===== config.mk =====
export PLATFORM = asap7
export DESIGN_NAME = rob_ctrl
export DESIGN_NICKNAME = d
export VERILOG_FILES = /design/src/rtl/rob_ctrl.sv
export SDC_FILE = /design/constraint.sdc
export NUM_CORES = 1
export LEC_CHECK = 0
export BUFFER_PORTS_ARGS = -buffer_cell BUFx2_ASAP7_75t_R
export CAP_MARGIN = 20
export CORE_ASPECT_RATIO = 0.5
export CORE_MARGIN = 2
export CORE_UTILIZATION = 50
export CORNER = WC
export CTS_CLUSTER_DIAMETER = 10
export DETAILED_ROUTE_END_ITERATION = 7
export GPL_ROUTABILITY_DRIVEN = 0
export PLACE_DENSITY = 0.72
export SLEW_MARGIN = 0
export SYNTH_ARGS = -nofsm -noshare
export SYNTH_HDL_FRONTEND = slang
export SYNTH_SLANG_ARGS = --single-unit

===== constraint.sdc =====
# times in ps, capacitances in fF
create_clock -name clk -period 795 [get_ports clk]
set_input_delay 159 -clock clk [delete_from_list [all_inputs] [get_ports clk]]
set_output_delay 159 -clock clk [all_outputs]
set_load 3 [all_outputs]

===== src/rtl/rob_ctrl.sv =====
// Reorder-buffer controller: 16-entry in-order allocate, out-of-order
// completion, up to two in-order retirements per cycle, single-cycle flush.
module rob_ctrl #(
    parameter int unsigned DEPTH = 16,
    parameter int unsigned RD_W  = 5
) (
    input  logic                     clk,
    input  logic                     rst_n,
    input  logic [1:0]               alloc_cnt,
    input  logic [RD_W-1:0]          alloc_rd_a,
    input  logic [RD_W-1:0]          alloc_rd_b,
    input  logic                     alloc_regwrite_a,
    input  logic                     alloc_regwrite_b,
    input  logic                     wb_valid_0,
    input  logic                     wb_valid_1,
    input  logic [$clog2(DEPTH)-1:0] wb_entry_0,
    input  logic [$clog2(DEPTH)-1:0] wb_entry_1,
    input  logic                     flush,
    output logic [$clog2(DEPTH)-1:0] rob_head,
    output logic [$clog2(DEPTH)-1:0] rob_tail,
    output logic [$clog2(DEPTH):0]   rob_count,
    output logic [$clog2(DEPTH):0]   rob_free,
    output logic                     alloc_err,
    output logic                     commit_valid_0,
    output logic                     commit_valid_1,
    output logic [$clog2(DEPTH)-1:0] commit_entry_0,
    output logic [$clog2(DEPTH)-1:0] commit_entry_1,
    output logic [RD_W-1:0]          commit_rd_0,
    output logic [RD_W-1:0]          commit_rd_1,
    output logic                     commit_regwrite_0,
    output logic                     commit_regwrite_1
);

    localparam int unsigned PTR_W = $clog2(DEPTH);
    localparam int unsigned CNT_W = PTR_W + 1;
    localparam int unsigned CAP   = DEPTH - 1;

    logic [PTR_W-1:0] head_q, head_d, tail_q, tail_d;
    logic [CNT_W-1:0] count_q, count_d, free_q, free_d;
    logic [DEPTH-1:0] valid_q, valid_d, done_q, done_d, rw_q, rw_d;
    logic [RD_W-1:0]  rd_q [DEPTH];
    logic [RD_W-1:0]  rd_d [DEPTH];

    logic             err_q, err_d;
    logic             cv0_q, cv0_d, cv1_q, cv1_d;
    logic [PTR_W-1:0] ce0_q, ce0_d, ce1_q, ce1_d;
    logic [RD_W-1:0]  crd0_q, crd0_d, crd1_q, crd1_d;
    logic             crw0_q, crw0_d, crw1_q, crw1_d;

    logic [1:0]       req_cnt, acc_cnt, ret_cnt;
    logic             alloc_ok, c0, c1;
    logic [PTR_W-1:0] head1, tail1;

    // Admission and retirement decisions, all from registered state
    always_comb begin
        req_cnt  = (alloc_cnt == 2'd3) ? 2'd0 : alloc_cnt;
        alloc_ok = CNT_W'(req_cnt) <= free_q;
        acc_cnt  = alloc_ok ? req_cnt : 2'd0;
        head1    = head_q + PTR_W'(1);
        tail1    = tail_q + PTR_W'(1);
        c0       = valid_q[head_q] & done_q[head_q];
        c1       = c0 & valid_q[head1] & done_q[head1];
        ret_cnt  = {1'b0, c0} + {1'b0, c1};
    end

    always_comb begin
        valid_d = valid_q;
        done_d  = done_q;
        rw_d    = rw_q;
        rd_d    = rd_q;
        head_d  = head_q;
        tail_d  = tail_q;
        count_d = count_q;
        err_d   = 1'b0;
        cv0_d   = 1'b0;
        cv1_d   = 1'b0;
        ce0_d   = '0;
        ce1_d   = '0;
        crd0_d  = '0;
        crd1_d  = '0;
        crw0_d  = 1'b0;
        crw1_d  = 1'b0;

        if (flush) begin
            valid_d = '0;
            done_d  = '0;
            tail_d  = head_q;
            count_d = '0;
        end else begin
            // Writeback only lands on entries valid before this edge
            if (wb_valid_0 && valid_q[wb_entry_0]) done_d[wb_entry_0] = 1'b1;
            if (wb_valid_1 && valid_q[wb_entry_1]) done_d[wb_entry_1] = 1'b1;

            if (c0) begin
                valid_d[head_q] = 1'b0;
                done_d[head_q]  = 1'b0;
                cv0_d  = 1'b1;
                ce0_d  = head_q;
                crd0_d = rd_q[head_q];
                crw0_d = rw_q[head_q];
            end
            if (c1) begin
                valid_d[head1] = 1'b0;
                done_d[head1]  = 1'b0;
                cv1_d  = 1'b1;
                ce1_d  = head1;
                crd1_d = rd_q[head1];
                crw1_d = rw_q[head1];
            end

            if (acc_cnt != 2'd0) begin
                valid_d[tail_q] = 1'b1;
                done_d[tail_q]  = 1'b0;
                rd_d[tail_q]    = alloc_rd_a;
                rw_d[tail_q]    = alloc_regwrite_a;
            end
            if (acc_cnt == 2'd2) begin
                valid_d[tail1] = 1'b1;
                done_d[tail1]  = 1'b0;
                rd_d[tail1]    = alloc_rd_b;
                rw_d[tail1]    = alloc_regwrite_b;
            end

            err_d   = (req_cnt != 2'd0) && !alloc_ok;
            tail_d  = tail_q + PTR_W'(acc_cnt);
            head_d  = head_q + PTR_W'(ret_cnt);
            count_d = count_q + CNT_W'(acc_cnt) - CNT_W'(ret_cnt);
        end
        free_d = CNT_W'(CAP) - count_d;
    end

    always_ff @(posedge clk or negedge rst_n) begin
        if (!rst_n) begin
            head_q  <= '0;
            tail_q  <= '0;
            count_q <= '0;
            free_q  <= CNT_W'(CAP);
            valid_q <= '0;
            done_q  <= '0;
            rw_q    <= '0;
            for (int i = 0; i < DEPTH; i++) rd_q[i] <= '0;
            err_q   <= 1'b0;
            cv0_q   <= 1'b0;
            cv1_q   <= 1'b0;
            ce0_q   <= '0;
            ce1_q   <= '0;
            crd0_q  <= '0;
            crd1_q  <= '0;
            crw0_q  <= 1'b0;
            crw1_q  <= 1'b0;
        end else begin
            head_q  <= head_d;
            tail_q  <= tail_d;
            count_q <= count_d;
            free_q  <= free_d;
            valid_q <= valid_d;
            done_q  <= done_d;
            rw_q    <= rw_d;
            rd_q    <= rd_d;
            err_q   <= err_d;
            cv0_q   <= cv0_d;
            cv1_q   <= cv1_d;
            ce0_q   <= ce0_d;
            ce1_q   <= ce1_d;
            crd0_q  <= crd0_d;
            crd1_q  <= crd1_d;
            crw0_q  <= crw0_d;
            crw1_q  <= crw1_d;
        end
    end

    assign rob_head          = head_q;
    assign rob_tail          = tail_q;
    assign rob_count         = count_q;
    assign rob_free          = free_q;
    assign alloc_err         = err_q;
    assign commit_valid_0    = cv0_q;
    assign commit_valid_1    = cv1_q;
    assign commit_entry_0    = ce0_q;
    assign commit_entry_1    = ce1_q;
    assign commit_rd_0       = crd0_q;
    assign commit_rd_1       = crd1_q;
    assign commit_regwrite_0 = crw0_q;
    assign commit_regwrite_1 = crw1_q;

endmodule


==> results.py, run 1 <==
metrics = {
    "sta": {
        "setup-violations-final": 1,
        "clock_skew_ps": 9.93,
        "maxSlewViolCount": 0,
        "slew_headroom_pct": 13.7,
        "tightestPinTransition_ps": 276,
        "final_min_period_over_clock_period_pct": 101,
        "final_period_minus_worst_setup_slack_ps": 800,
        "rsz0062_at_grt": "true",
        "post-route-worst-setup-slack_ps": -4.71,
        "fmax_mhz": 1250,
        "hold_violations": 0,
        "finalHoldWorstSlack_ps": 47.2,
    },
    "synth": {
        "synth.yosys.warnings": 1,
        "ys_ff_latch": 168,
        "synth_area_um2": 174,
        "cells_after_synth": 1335,
        "synth.yosys.seq_area_share_pct": 36.5,
        "synth-main-ff-cell": "DFFASRHQNx1",
        "count_of_cell_types_in_the_netlist": 43,
        "synth_async_sr_flop_share_pct": 100,
        "avgSynthCellArea_um2": 0.131,
    },
    "worst_setup_path": {
        "worst_path_most_repeated_cell": "FAx1",
        "critPathCaptureType": "flop",
        "crit_slowest_cell": "DFFASRHQNx1",
        "crit_fanout": 14,
        "worst_ep_required_time_ps": 877,
        "path_cells": "BUFx6f, BUFx12f, OR3x1, AO33x2, AOI211x1, AND4x2, INVx5, FAx1, INVx1, FAx1, BUFx6f, FAx1, XNOR2x2, XNOR2x2, OR2x2, INVx2",
        "rr_endpoint": "rob_count[3]",
        "crit_path_end": "rob_count[3]",
        "r2r_setup_slack_ps": -5,
        "crit_arrival_ps": 882,
        "setup.worst_path.start": "rob_head[1]",
        "critPathMaxStageDelay_ps": 91,
        "critPathLaunchType": "flop",
        "worst_r2r_path_depth": 16,
        "timing.setup.critical_path_class": "reg -> reg",
        "r2r_start": "rob_head[1]",
    },
    "final_layout": {
        "area_growth_syn_to_layout_pct": 11.7,
        "fillCellCount": 1767,
        "n_antenna_cell": 0,
        "final_net_count": 1575,
        "layout.cells.most_common_list": "DFFASRHQNx1, TIEHIx1, INVx1, BUFx2, NAND2x1",
        "final_core_util_pct": 57.0,
        "final_layout_size_suffix_gt1_share_pct": 32.5,
    },
    "floorplan": {
        "core.rowCount": 48,
        "fp.dieW_um": 30.4,
        "core_um2": 342,
        "top_level_ports": 68,
        "chipHeight_um": 17.2,
        "initial_core_util_pct": 51.1,
        "die_area_um2": 523,
    },
    "power": {
        "power_dissipated_by_switching_net_loads_w": 0.000471,
        "seq_power_share_pct": 27.8,
        "p_clk_share_pct": 18.4,
        "leakage_nw": 2020,
        "power_frac_comb_pct": 53.8,
        "power.density_nw_per_um2": 6030,
        "power.switching_fraction_pct": 40.1,
        "vdd_drop_max_mv": 2.23,
        "p_int_w": 0.000702,
    },
    "global_routing": {
        "remaining_global_route_overflow": 0,
        "grt_pass1_wl_um": 7620,
        "first_global_vias": 12600,
        "maximum_number_of_pins_on_one_net_before_global_route_repair": 77,
        "grtUsageTotal_pct": 11.7,
    },
    "route": {
        "routed_wirelength_um": 5290,
        "detailed_route_via_count": 15000,
        "ant_nets": 0,
        "avgRoutedWirePerCell_um": 3.16,
        "drt-pass1-iter-count": 6,
        "drt_drc_violations_left": 0,
        "drt_iter0_markers": 567,
        "post_drt_via_cell_ratio": 8.93,
    },
    "clocking": {
        "cts_max_level": 4,
        "numCtsBuffers": 17,
        "cts_hold_buffers": 0,
        "clk_latency_ps": 118,
        "cts.sinks": 168,
        "ctsLongestPathBuffers": 2,
        "clk_root_buffer_cell": "BUFx8",
        "clock_transition_time_at_the_flip_flop_clock_pins_of_the_worst_setup_and_hold_paths_ps": 20,
        "cts_tree": "done",
    },
    "hold_path": {
        "hold_class": "in -> async",
    },
    "placement": {
        "count_of_input_and_output_buffers": 67,
        "hpwl_um": 3860,
        "pre_cts_ws_ps": -0.972,
    },
    "run_status": {
        "failed_checks": "setup timing",
        "outcome": "complete, but fails checks",
    },
    "flow_run": {
        "drv.max_cap_violation_count": 0,
    },
}
==> layout make-up <==
| class | count | area (um2) | share of cell area [%] |
|---|---|---|---|
| Timing Repair Buffer | 143 | 11.7 | 6.01 |
| Multi-Input combinational cell | 883 | 94.4 | 48.5 |
| Clock buffer | 25 | 6.33 | 3.25 |
| Sequential cell | 168 | 63.7 | 32.7 |
| Tap cell | 121 | 3.53 | 1.81 |
| Clock inverter | 6 | 0.481 | 0.247 |
| Tie cell | 168 | 7.35 | 3.77 |
| Inverter | 163 | 7.30 | 3.75 |
==> sequential cells by signal, summed over array words and instances (netlist names), 4 cells and up <==
signal / cells
commit_rd_1: 5
rw_q: 16
done_q: 16
rob_tail: 4
rob_head: 4
rob_free: 4
commit_rd_0: 5
commit_entry_0: 4
commit_entry_1: 4
rd_q: 80
rob_count: 5
valid_q: 16
==> what timing repair did <==
action	CTS	global route
resized for setup	5	3
endpoints found under the setup margin	1	2
setup buffers	3	0
pin swaps	1	1
endpoints found under the hold margin	0	0
==> power by group through the flow <==
stage               Combinational, W  Sequential [W]  Clock [W]
global route                0.000649        0.000330   0.000223
CTS                         0.000618        0.000326   0.000215
finish                      0.000632        0.000327   0.000216
detailed placement          0.000610        0.000329          0
floorplan                   0.000505        0.000318          0
global placement            0.000605        0.000326          0
==> synthesized netlist by cell type, drive strengths merged, types with 10 or more instances <==
cell type	n	area [um2]
AND2	90	7.93
AND3	33	2.89
AND4	14	1.43
AO21	92	8.05
AO22	34	4.46
AO221	17	2.48
AO32	21	2.45
AOI21	14	1.63
AOI22	32	4.67
BUF	120	9.19
DFFASRHQN	168	63.7
INV	163	7.19
NAND2	126	11.1
NOR2	40	3.50
OA21	49	5.00
OA211	121	14.1
OAI21	18	2.10
OAI22	30	4.37
OR2	27	2.36
OR3	52	4.55
OR4	10	1.02
XNOR2	12	1.94
==> routing by layer <==
layer / part of all wire [%] / GRT usage [%] / wire length, um / vias up
M7: 0 / 0 / 0 / -
M6: 0.15 / 0 / 8 / 0
M5: 2.7 / 2.39 / 142 / 6
M4: 21 / 5.99 / 1100 / 173
M3: 45 / 21.7 / 2380 / 1791
M2: 31 / 27.4 / 1660 / 8057
M1: - / - / - / 4952
==> kinds of logic (layout without fill, tap and decap cells) <==
| logic type | after synthesis | count (layout) | share of synthesized area [%] |
|---|---|---|---|
| xor gates and xnor gates | 13 | 13 | 1.20 |
| AOI/OAI and AO/OA | 462 | 462 | 31.6 |
| buffers and inverters | 283 | 337 | 9.39 |
| and+or+nand+nor | 404 | 404 | 20.8 |
| other | 1 | 168 | 0.0251 |
| DFF | 168 | 168 | 36.5 |
| adders and majority gates | 4 | 4 | 0.468 |
==> how the worst min path moves through the flow <==
stage / to / cells after the start / slack [ps]
2_1_floorplan: rd_q[0] / 1 / 79
3_3_place_gp: rd_q[33] / 1 / 82
3_5_place_dp: rd_q[2] / 1 / 83
4_1_cts: valid_q[8] / 1 / 53
5_1_grt: valid_q[8] / 1 / 46
6_report: valid_q[8] / 1 / 47
==> per-stage QoR <==
stage                     area [um2]  total power, W  instances  TNS (ps)
after floorplan                  182        0.000822       1502      -263
after global placement           187        0.000932       1643         0
after detailed placement         187        0.000939       1643    -0.972
after CTS                        195         0.00116       1677         0
after global routing             195         0.00120       1677     -35.1
final                            195         0.00117       1677     -4.71
==> critical path, delay by kind of cell (launching register included) <==
family                   cells  cell delay [ps]
AO/OA/AOI/OAI                2               99
adder cells (fa/ha/maj)      3              131
buffers and inverters        6              180
XOR/XNOR                     2              103
flip-flops                   1               91
AND/OR/NAND/NOR              3              152
Note: power is estimated with default switching activity, not from simulation.
==> run 2: changes to the inputs <==
--- a/config.mk
+++ b/config.mk
@@ -15,6 +15,7 @@
 export DETAILED_ROUTE_END_ITERATION = 7
 export GPL_ROUTABILITY_DRIVEN = 0
 export PLACE_DENSITY = 0.72
+export RECOVER_POWER = 50
 export SLEW_MARGIN = 0
 export SYNTH_ARGS = -nofsm -noshare
 export SYNTH_HDL_FRONTEND = slang
==> results.py, run 2 (synthesis gave the netlist of run 1 again) <==
metrics = {
    "run_status": {
        "outcome": "complete, but fails checks",
        "failed_checks": "slew limit, setup timing",
    },
    "route": {
        "drt-pass1-iter-count": 7,
        "drt_drc_violations_left": 0,
        "detailed_route_via_count": 15000,
        "avgRoutedWirePerCell_um": 3.16,
        "route.m3.wl_um": 2380,
        "wl_m2_um": 1670,
        "post_drt_via_cell_ratio": 8.93,
        "dr_wl_m4_um": 1090,
        "drt_iter0_markers": 567,
        "routed_wirelength_um": 5290,
        "ant_nets": 0,
    },
    "worst_setup_path": {
        "cp_num_buf_inv": 6,
        "r2r_start": "rob_head[1]",
        "worst_path_most_repeated_cell": "FAx1",
        "worst_ep_required_time_ps": 877,
        "critPathMaxStageDelay_ps": 91,
        "crit_slowest_cell": "DFFASRHQNx1",
        "timing.setup.critical_path_class": "reg -> reg",
        "crit_arrival_ps": 881,
        "crit_fanout": 14,
        "worstSetupPathDepth": 17,
        "timing.critical_path.max_delay_family": "simple AND/OR/NAND/NOR gates",
        "setup.worst_path.start": "rob_head[1]",
        "path_cells": "BUFx6f, BUFx12f, NAND2x1, OA211x2, OR4x1, AND4x2, AND4x2, INVx5, FAx1, INVx1, FAx1, BUFx6f, FAx1, XNOR2x2, XNOR2x2, OR2x2, INVx2",
        "critPathCaptureType": "flop",
        "worst_r2r_path_depth": 17,
        "critPathLaunchType": "flop",
    },
    "power": {
        "vdd_drop_max_mv": 2.23,
        "power.density_nw_per_um2": 6040,
        "leakage_nw": 2010,
        "report.power.total_w": 0.00117,
    },
    "clocking": {
        "cts_max_level": 4,
        "cts_tree": "done",
        "ctsLongestPathBuffers": 2,
        "numCtsBuffers": 17,
        "clk_latency_ps": 118,
        "clock_transition_time_at_the_flip_flop_clock_pins_of_the_worst_setup_and_hold_paths_ps": 20,
        "cts.sinks": 168,
        "clk_root_buffer_cell": "BUFx8",
    },
    "sta": {
        "final_period_minus_worst_setup_slack_ps": 799,
        "final_min_period_over_clock_period_pct": 100,
        "post-route-worst-setup-slack_ps": -3.60,
        "slew_headroom_pct": -54.2,
        "fmax_mhz": 1250,
        "rsz0062_at_grt": "true",
        "hold_violations": 0,
        "maxSlewViolCount": 129,
        "clock_skew_ps": 9.93,
        "tightestPinTransition_ps": 494,
        "setup-violations-final": 1,
    },
    "final_layout": {
        "final_layout_size_suffix_gt1_share_pct": 32.5,
        "instances_no_fill": 1677,
        "final_core_util_pct": 57.0,
        "layout.cells.most_common_list": "DFFASRHQNx1, TIEHIx1, INVx1, BUFx2, NAND2x1",
        "largest_register_ffs": 80,
        "n_antenna_cell": 0,
        "top_register": "rd_q",
        "final_net_count": 1575,
        "area_growth_syn_to_layout_pct": 11.5,
    },
    "floorplan": {
        "top_level_ports": 68,
        "chipHeight_um": 17.2,
        "core.rowCount": 48,
        "initial_core_util_pct": 51.1,
        "fp.dieW_um": 30.4,
        "die_area_um2": 523,
        "core_um2": 342,
    },
    "flow_run": {
        "drv.max_cap_violation_count": 0,
    },
    "hold_path": {
        "hold_class": "reg -> reg",
        "worst_hold_startpoint": "rd_q[0]",
        "hold_path_depth": 1,
    },
    "placement": {
        "count_of_input_and_output_buffers": 67,
        "hpwl_um": 3860,
        "placed_cells_incl_taps": 1643,
        "pre_cts_ws_ps": -0.972,
    },
    "global_routing": {
        "grt_pass1_wl_um": 7620,
        "maximum_number_of_pins_on_one_net_before_global_route_repair": 77,
        "first_global_vias": 12600,
        "grtUsageTotal_pct": 11.7,
        "remaining_global_route_overflow": 0,
    },
}
[run 2: cell types whose count changed in the layout (fill, tap and decap cells not counted)]
cell | previous run | this run
BUFx3 | 8 | 7
BUFx6f | 7 | 6
BUFx2 | 125 | 129
BUFx5 | 3 | 2
BUFx8 | 5 | 4
[run 2: final cells by class]
| cell class | instances | area (um2) |
|---|---|---|
| fillers | 1767 | 147 |
| multi-input cells | 883 | 94.4 |
| flip-flops and latches | 168 | 63.7 |
| repair buffers | 143 | 11.5 |
| tie cells | 168 | 7.35 |
| inverters | 163 | 7.30 |
| clock buffers | 25 | 6.33 |
| well taps | 121 | 3.53 |
| clock inverters | 6 | 0.481 |
[run 2: repair_timing]
item / CTS / global route
resized for setup: 5 / 3
pin swaps: 1 / 1
setup buffers: 3 / 0
hold buffers: 0 / 0
setup endpoints to repair: 1 / 2
[run 2: worst paths after layout]
| check | end | slack, ps |
|---|---|---|
| setup / recovery | rob_count[3] | -4 |
| hold / removal | rd_q[0] | 83 |
| setup reg to reg | rob_count[3] | -4 |
| hold reg to reg | rd_q[0] | 83 |
| max in group asynchronous | valid_q[4] | 242 |
| min in group asynchronous | valid_q[8] | 125 |
[run 2: power by group]
group / internal [W] / leakage (nW) / switching, W / total (W)
Sequential: 0.000271 / 383 / 0.0000556 / 0.000327
Combinational: 0.000298 / 1490 / 0.000332 / 0.000632
Clock: 0.000133 / 142 / 0.0000825 / 0.000216
Total: 0.000702 / 2010 / 0.000470 / 0.00117
[run 2: per-layer routing]
layer,global-route usage (%),vias up,part of all wire (%)
M4,5.99,170,21
M6,0,0,0.15
M7,0,-,0
M2,27.4,8060,32
M1,-,4952,-
M5,2.39,6,2.7
M3,21.7,1790,45
[run 2: worst reg2reg max path, stage delays in order (launching register included)]
cell and delay (ps):
DFFASRHQNx1 91, BUFx6f 47, BUFx12f 41, NAND2x1 20
OA211x2 41, OR4x1 25, AND4x2 59, AND4x2 68
INVx5 15, FAx1 59, INVx1 30, FAx1 36
BUFx6f 40, FAx1 39, XNOR2x2 64, XNOR2x2 39
OR2x2 39, INVx2 12
[run 2: per-stage QoR]
step | hold WS (ps) | setup TNS, ps | instance area [um2]
after floorplan | 78.6 | -263 | 182
after global placement | 81.8 | 0 | 187
after detailed placement | 83.0 | -0.972 | 187
after CTS | 53.4 | 0 | 195
after global routing | 83.3 | -35.1 | 195
final | 83.3 | -3.60 | 195
==> run 3: changes to the inputs <==
--- a/config.mk
+++ b/config.mk
@@ -16,7 +16,6 @@
 export GPL_ROUTABILITY_DRIVEN = 0
 export PLACE_DENSITY = 0.72
 export RECOVER_POWER = 50
-export SLEW_MARGIN = 0
 export SYNTH_ARGS = -nofsm -noshare
 export SYNTH_HDL_FRONTEND = slang
 export SYNTH_SLANG_ARGS = --single-unit
==> constraint.sdc (replaced) <==
# times in ps, capacitances in fF
create_clock -name clk -period 795 [get_ports clk]
set_input_delay 119.25 -clock clk [delete_from_list [all_inputs] [get_ports clk]]
set_output_delay 119.25 -clock clk [all_outputs]
set_load 3 [all_outputs]
==> results.py, run 3 (synthesis gave the netlist of run 1 again) <==
metrics = {
    "run_status": {
        "outcome": "complete, but fails checks",
        "failed_checks": "slew limit, setup timing",
    },
    "route": {
        "drt_drc_violations_left": 0,
        "routed_wirelength_um": 5310,
        "dr_wl_m4_um": 1110,
        "post_drt_via_cell_ratio": 8.82,
        "route.m3.wl_um": 2410,
        "dr.max_layer_used": "M6",
        "ant_nets": 0,
        "detailed_route_via_count": 15100,
        "drt-pass1-iter-count": 4,
        "wl_m2_um": 1650,
        "drt_iter0_markers": 532,
        "avgRoutedWirePerCell_um": 3.10,
    },
    "power": {
        "power.density_nw_per_um2": 6030,
        "power_dissipated_by_switching_net_loads_w": 0.000475,
        "power_frac_comb_pct": 53.8,
        "p_int_w": 0.000718,
        "seq_power_share_pct": 27.2,
        "vdd_drop_max_mv": 2.31,
        "report.power.total_w": 0.00119,
        "p_clk_share_pct": 18.9,
        "power.switching_fraction_pct": 39.7,
        "leakage_nw": 2100,
    },
    "worst_setup_path": {
        "worst_ep_required_time_ps": 879,
        "critPathLaunchType": "flop",
        "crit_fanout": 13,
        "setup.worst_path.start": "rob_head[1]",
        "timing.setup.critical_path_class": "reg -> reg",
        "critPathMaxStageDelay_ps": 101,
        "cp_num_buf_inv": 5,
        "path_cells": "BUFx6f, BUFx12f, NAND2x1, OA211x2, OR4x1, AND4x1, BUFx3, NAND2x2, OR3x1, AOI21x1, FAx1, BUFx6f, FAx1, XNOR2x2, XNOR2x2, OR2x2, INVx2",
        "crit_arrival_ps": 927,
        "r2r_start": "rob_head[1]",
        "critPathCaptureType": "flop",
        "timing.critical_path.max_delay_family": "simple AND/OR/NAND/NOR gates",
        "crit_slowest_cell": "DFFASRHQNx1",
    },
    "final_layout": {
        "n_antenna_cell": 0,
        "final_core_util_pct": 58.0,
        "final_layout_size_suffix_gt1_share_pct": 34.1,
        "area_growth_syn_to_layout_pct": 13.6,
        "layout.cells.most_common_list": "DFFASRHQNx1, TIEHIx1, INVx1, BUFx2, NAND2x1",
        "largest_register_ffs": 80,
        "top_register": "rd_q",
        "final_net_count": 1612,
    },
    "sta": {
        "final_period_minus_worst_setup_slack_ps": 843,
        "final_min_period_over_clock_period_pct": 106,
        "clock_skew_ps": 12.0,
        "finalHoldWorstSlack_ps": 71.8,
        "rsz0062_at_grt": "true",
        "fmax_mhz": 1190,
        "tightestPinTransition_ps": 480,
        "post-route-worst-setup-slack_ps": -47.7,
        "maxSlewViolCount": 200,
        "fin_setup_tns_ps": -116,
        "setup-violations-final": 3,
        "hold_violations": 0,
        "slew_headroom_pct": -49.9,
    },
    "hold_path": {
        "hold_class": "in -> reg",
        "worst_hold_startpoint": "flush",
    },
    "global_routing": {
        "first_global_vias": 12600,
        "remaining_global_route_overflow": 0,
        "grtUsageTotal_pct": 11.8,
        "maximum_number_of_pins_on_one_net_before_global_route_repair": 69,
        "grt_pass1_wl_um": 7660,
    },
    "clocking": {
        "cts_tree": "done",
        "clk_root_buffer_cell": "BUFx8",
        "ctsLongestPathBuffers": 2,
        "cts_max_level": 4,
        "cts_hold_buffers": 0,
        "numCtsBuffers": 17,
        "clk_latency_ps": 121,
        "cts.sinks": 168,
        "clock_transition_time_at_the_flip_flop_clock_pins_of_the_worst_setup_and_hold_paths_ps": 20,
    },
    "placement": {
        "count_of_input_and_output_buffers": 67,
        "hpwl_um": 3840,
        "pre_cts_ws_ps": -57.5,
    },
    "floorplan": {
        "fp.dieW_um": 30.4,
        "core.rowCount": 48,
        "die_area_um2": 523,
        "initial_core_util_pct": 51.1,
        "chipHeight_um": 17.2,
        "core_um2": 342,
        "top_level_ports": 68,
    },
    "flow_run": {
        "drv.max_cap_violation_count": 0,
    },
}
run 3: changes by cell type in the layout (fill, tap and decap cells not counted), sizes merged:
cell  delta
BUF     +36
INV      +2
run 3: power groups by stage:
| stage | clock (W) | combinational, W | sequential [W] |
|---|---|---|---|
| 6_report | 0.000226 | 0.000643 | 0.000325 |
| 3_3_place_gp | 0 | 0.000609 | 0.000325 |
| 3_5_place_dp | 0 | 0.000614 | 0.000327 |
| 5_1_grt | 0.000233 | 0.000661 | 0.000329 |
| 2_1_floorplan | 0 | 0.000505 | 0.000318 |
| 4_1_cts | 0.000225 | 0.000626 | 0.000324 |
run 3: worst reg2reg max path: cells and delay by family, from the launching register on:
family / cells / stage delay, ps
DFF: 1 / 101
adders and majority gates: 2 / 94
AOI/OAI and AO/OA: 2 / 91
and+or+nand+nor: 6 / 228
buffers and inverters: 5 / 192
xor gates and xnor gates: 2 / 103
run 3: routing by layer:
| metal | track usage, % | vias to the layer above |
|---|---|---|
| M5 | 2.05 | 11 |
| M3 | 21.8 | 1648 |
| M6 | 0 | 0 |
| M4 | 6.79 | 153 |
| M7 | 0 | - |
| M2 | 27.1 | 8288 |
| M1 | - | 5027 |
run 3: timing repair:
| item | in CTS | in global routing |
|---|---|---|
| pin swaps | 9 | 17 |
| setup buffers | 7 | 3 |
| gates cloned | 1 | 1 |
| setup endpoints to repair | 3 | 4 |
| gates resized for setup | 14 | 7 |
| endpoints found under the hold margin | 0 | 0 |
run 3: stage by stage:
step / cells / cell area (um2)
after floorplan: 1502 / 182
after global placement: 1671 / 189
after detailed placement: 1671 / 189
after CTS: 1711 / 198
after global routing: 1715 / 198
final: 1715 / 198
run 3: area by class of cell:
cell class	instances	area, um2
Multi-Input combinational cell	883	94.4
Inverter	163	7.30
Sequential cell	168	63.7
Fill cell	1744	143
Clock inverter	8	0.700
Tie cell	168	7.35
Clock buffer	24	6.52
Timing Repair Buffer	180	14.7
Tap cell	121	3.53
run 3: worst paths after layout:
| path | cells after the start | slack [ps] | to |
|---|---|---|---|
| hold / removal | 2 | 72 | valid_q[15] |
| setup / recovery | 17 | -48 | rob_count[3] |
| setup reg to reg | 17 | -48 | rob_count[3] |
| max in group asynchronous | 2 | 278 | rd_q[17] |
| min in group asynchronous | 1 | 88 | valid_q[8] |
| hold reg to reg | 1 | 83 | rd_q[1] |
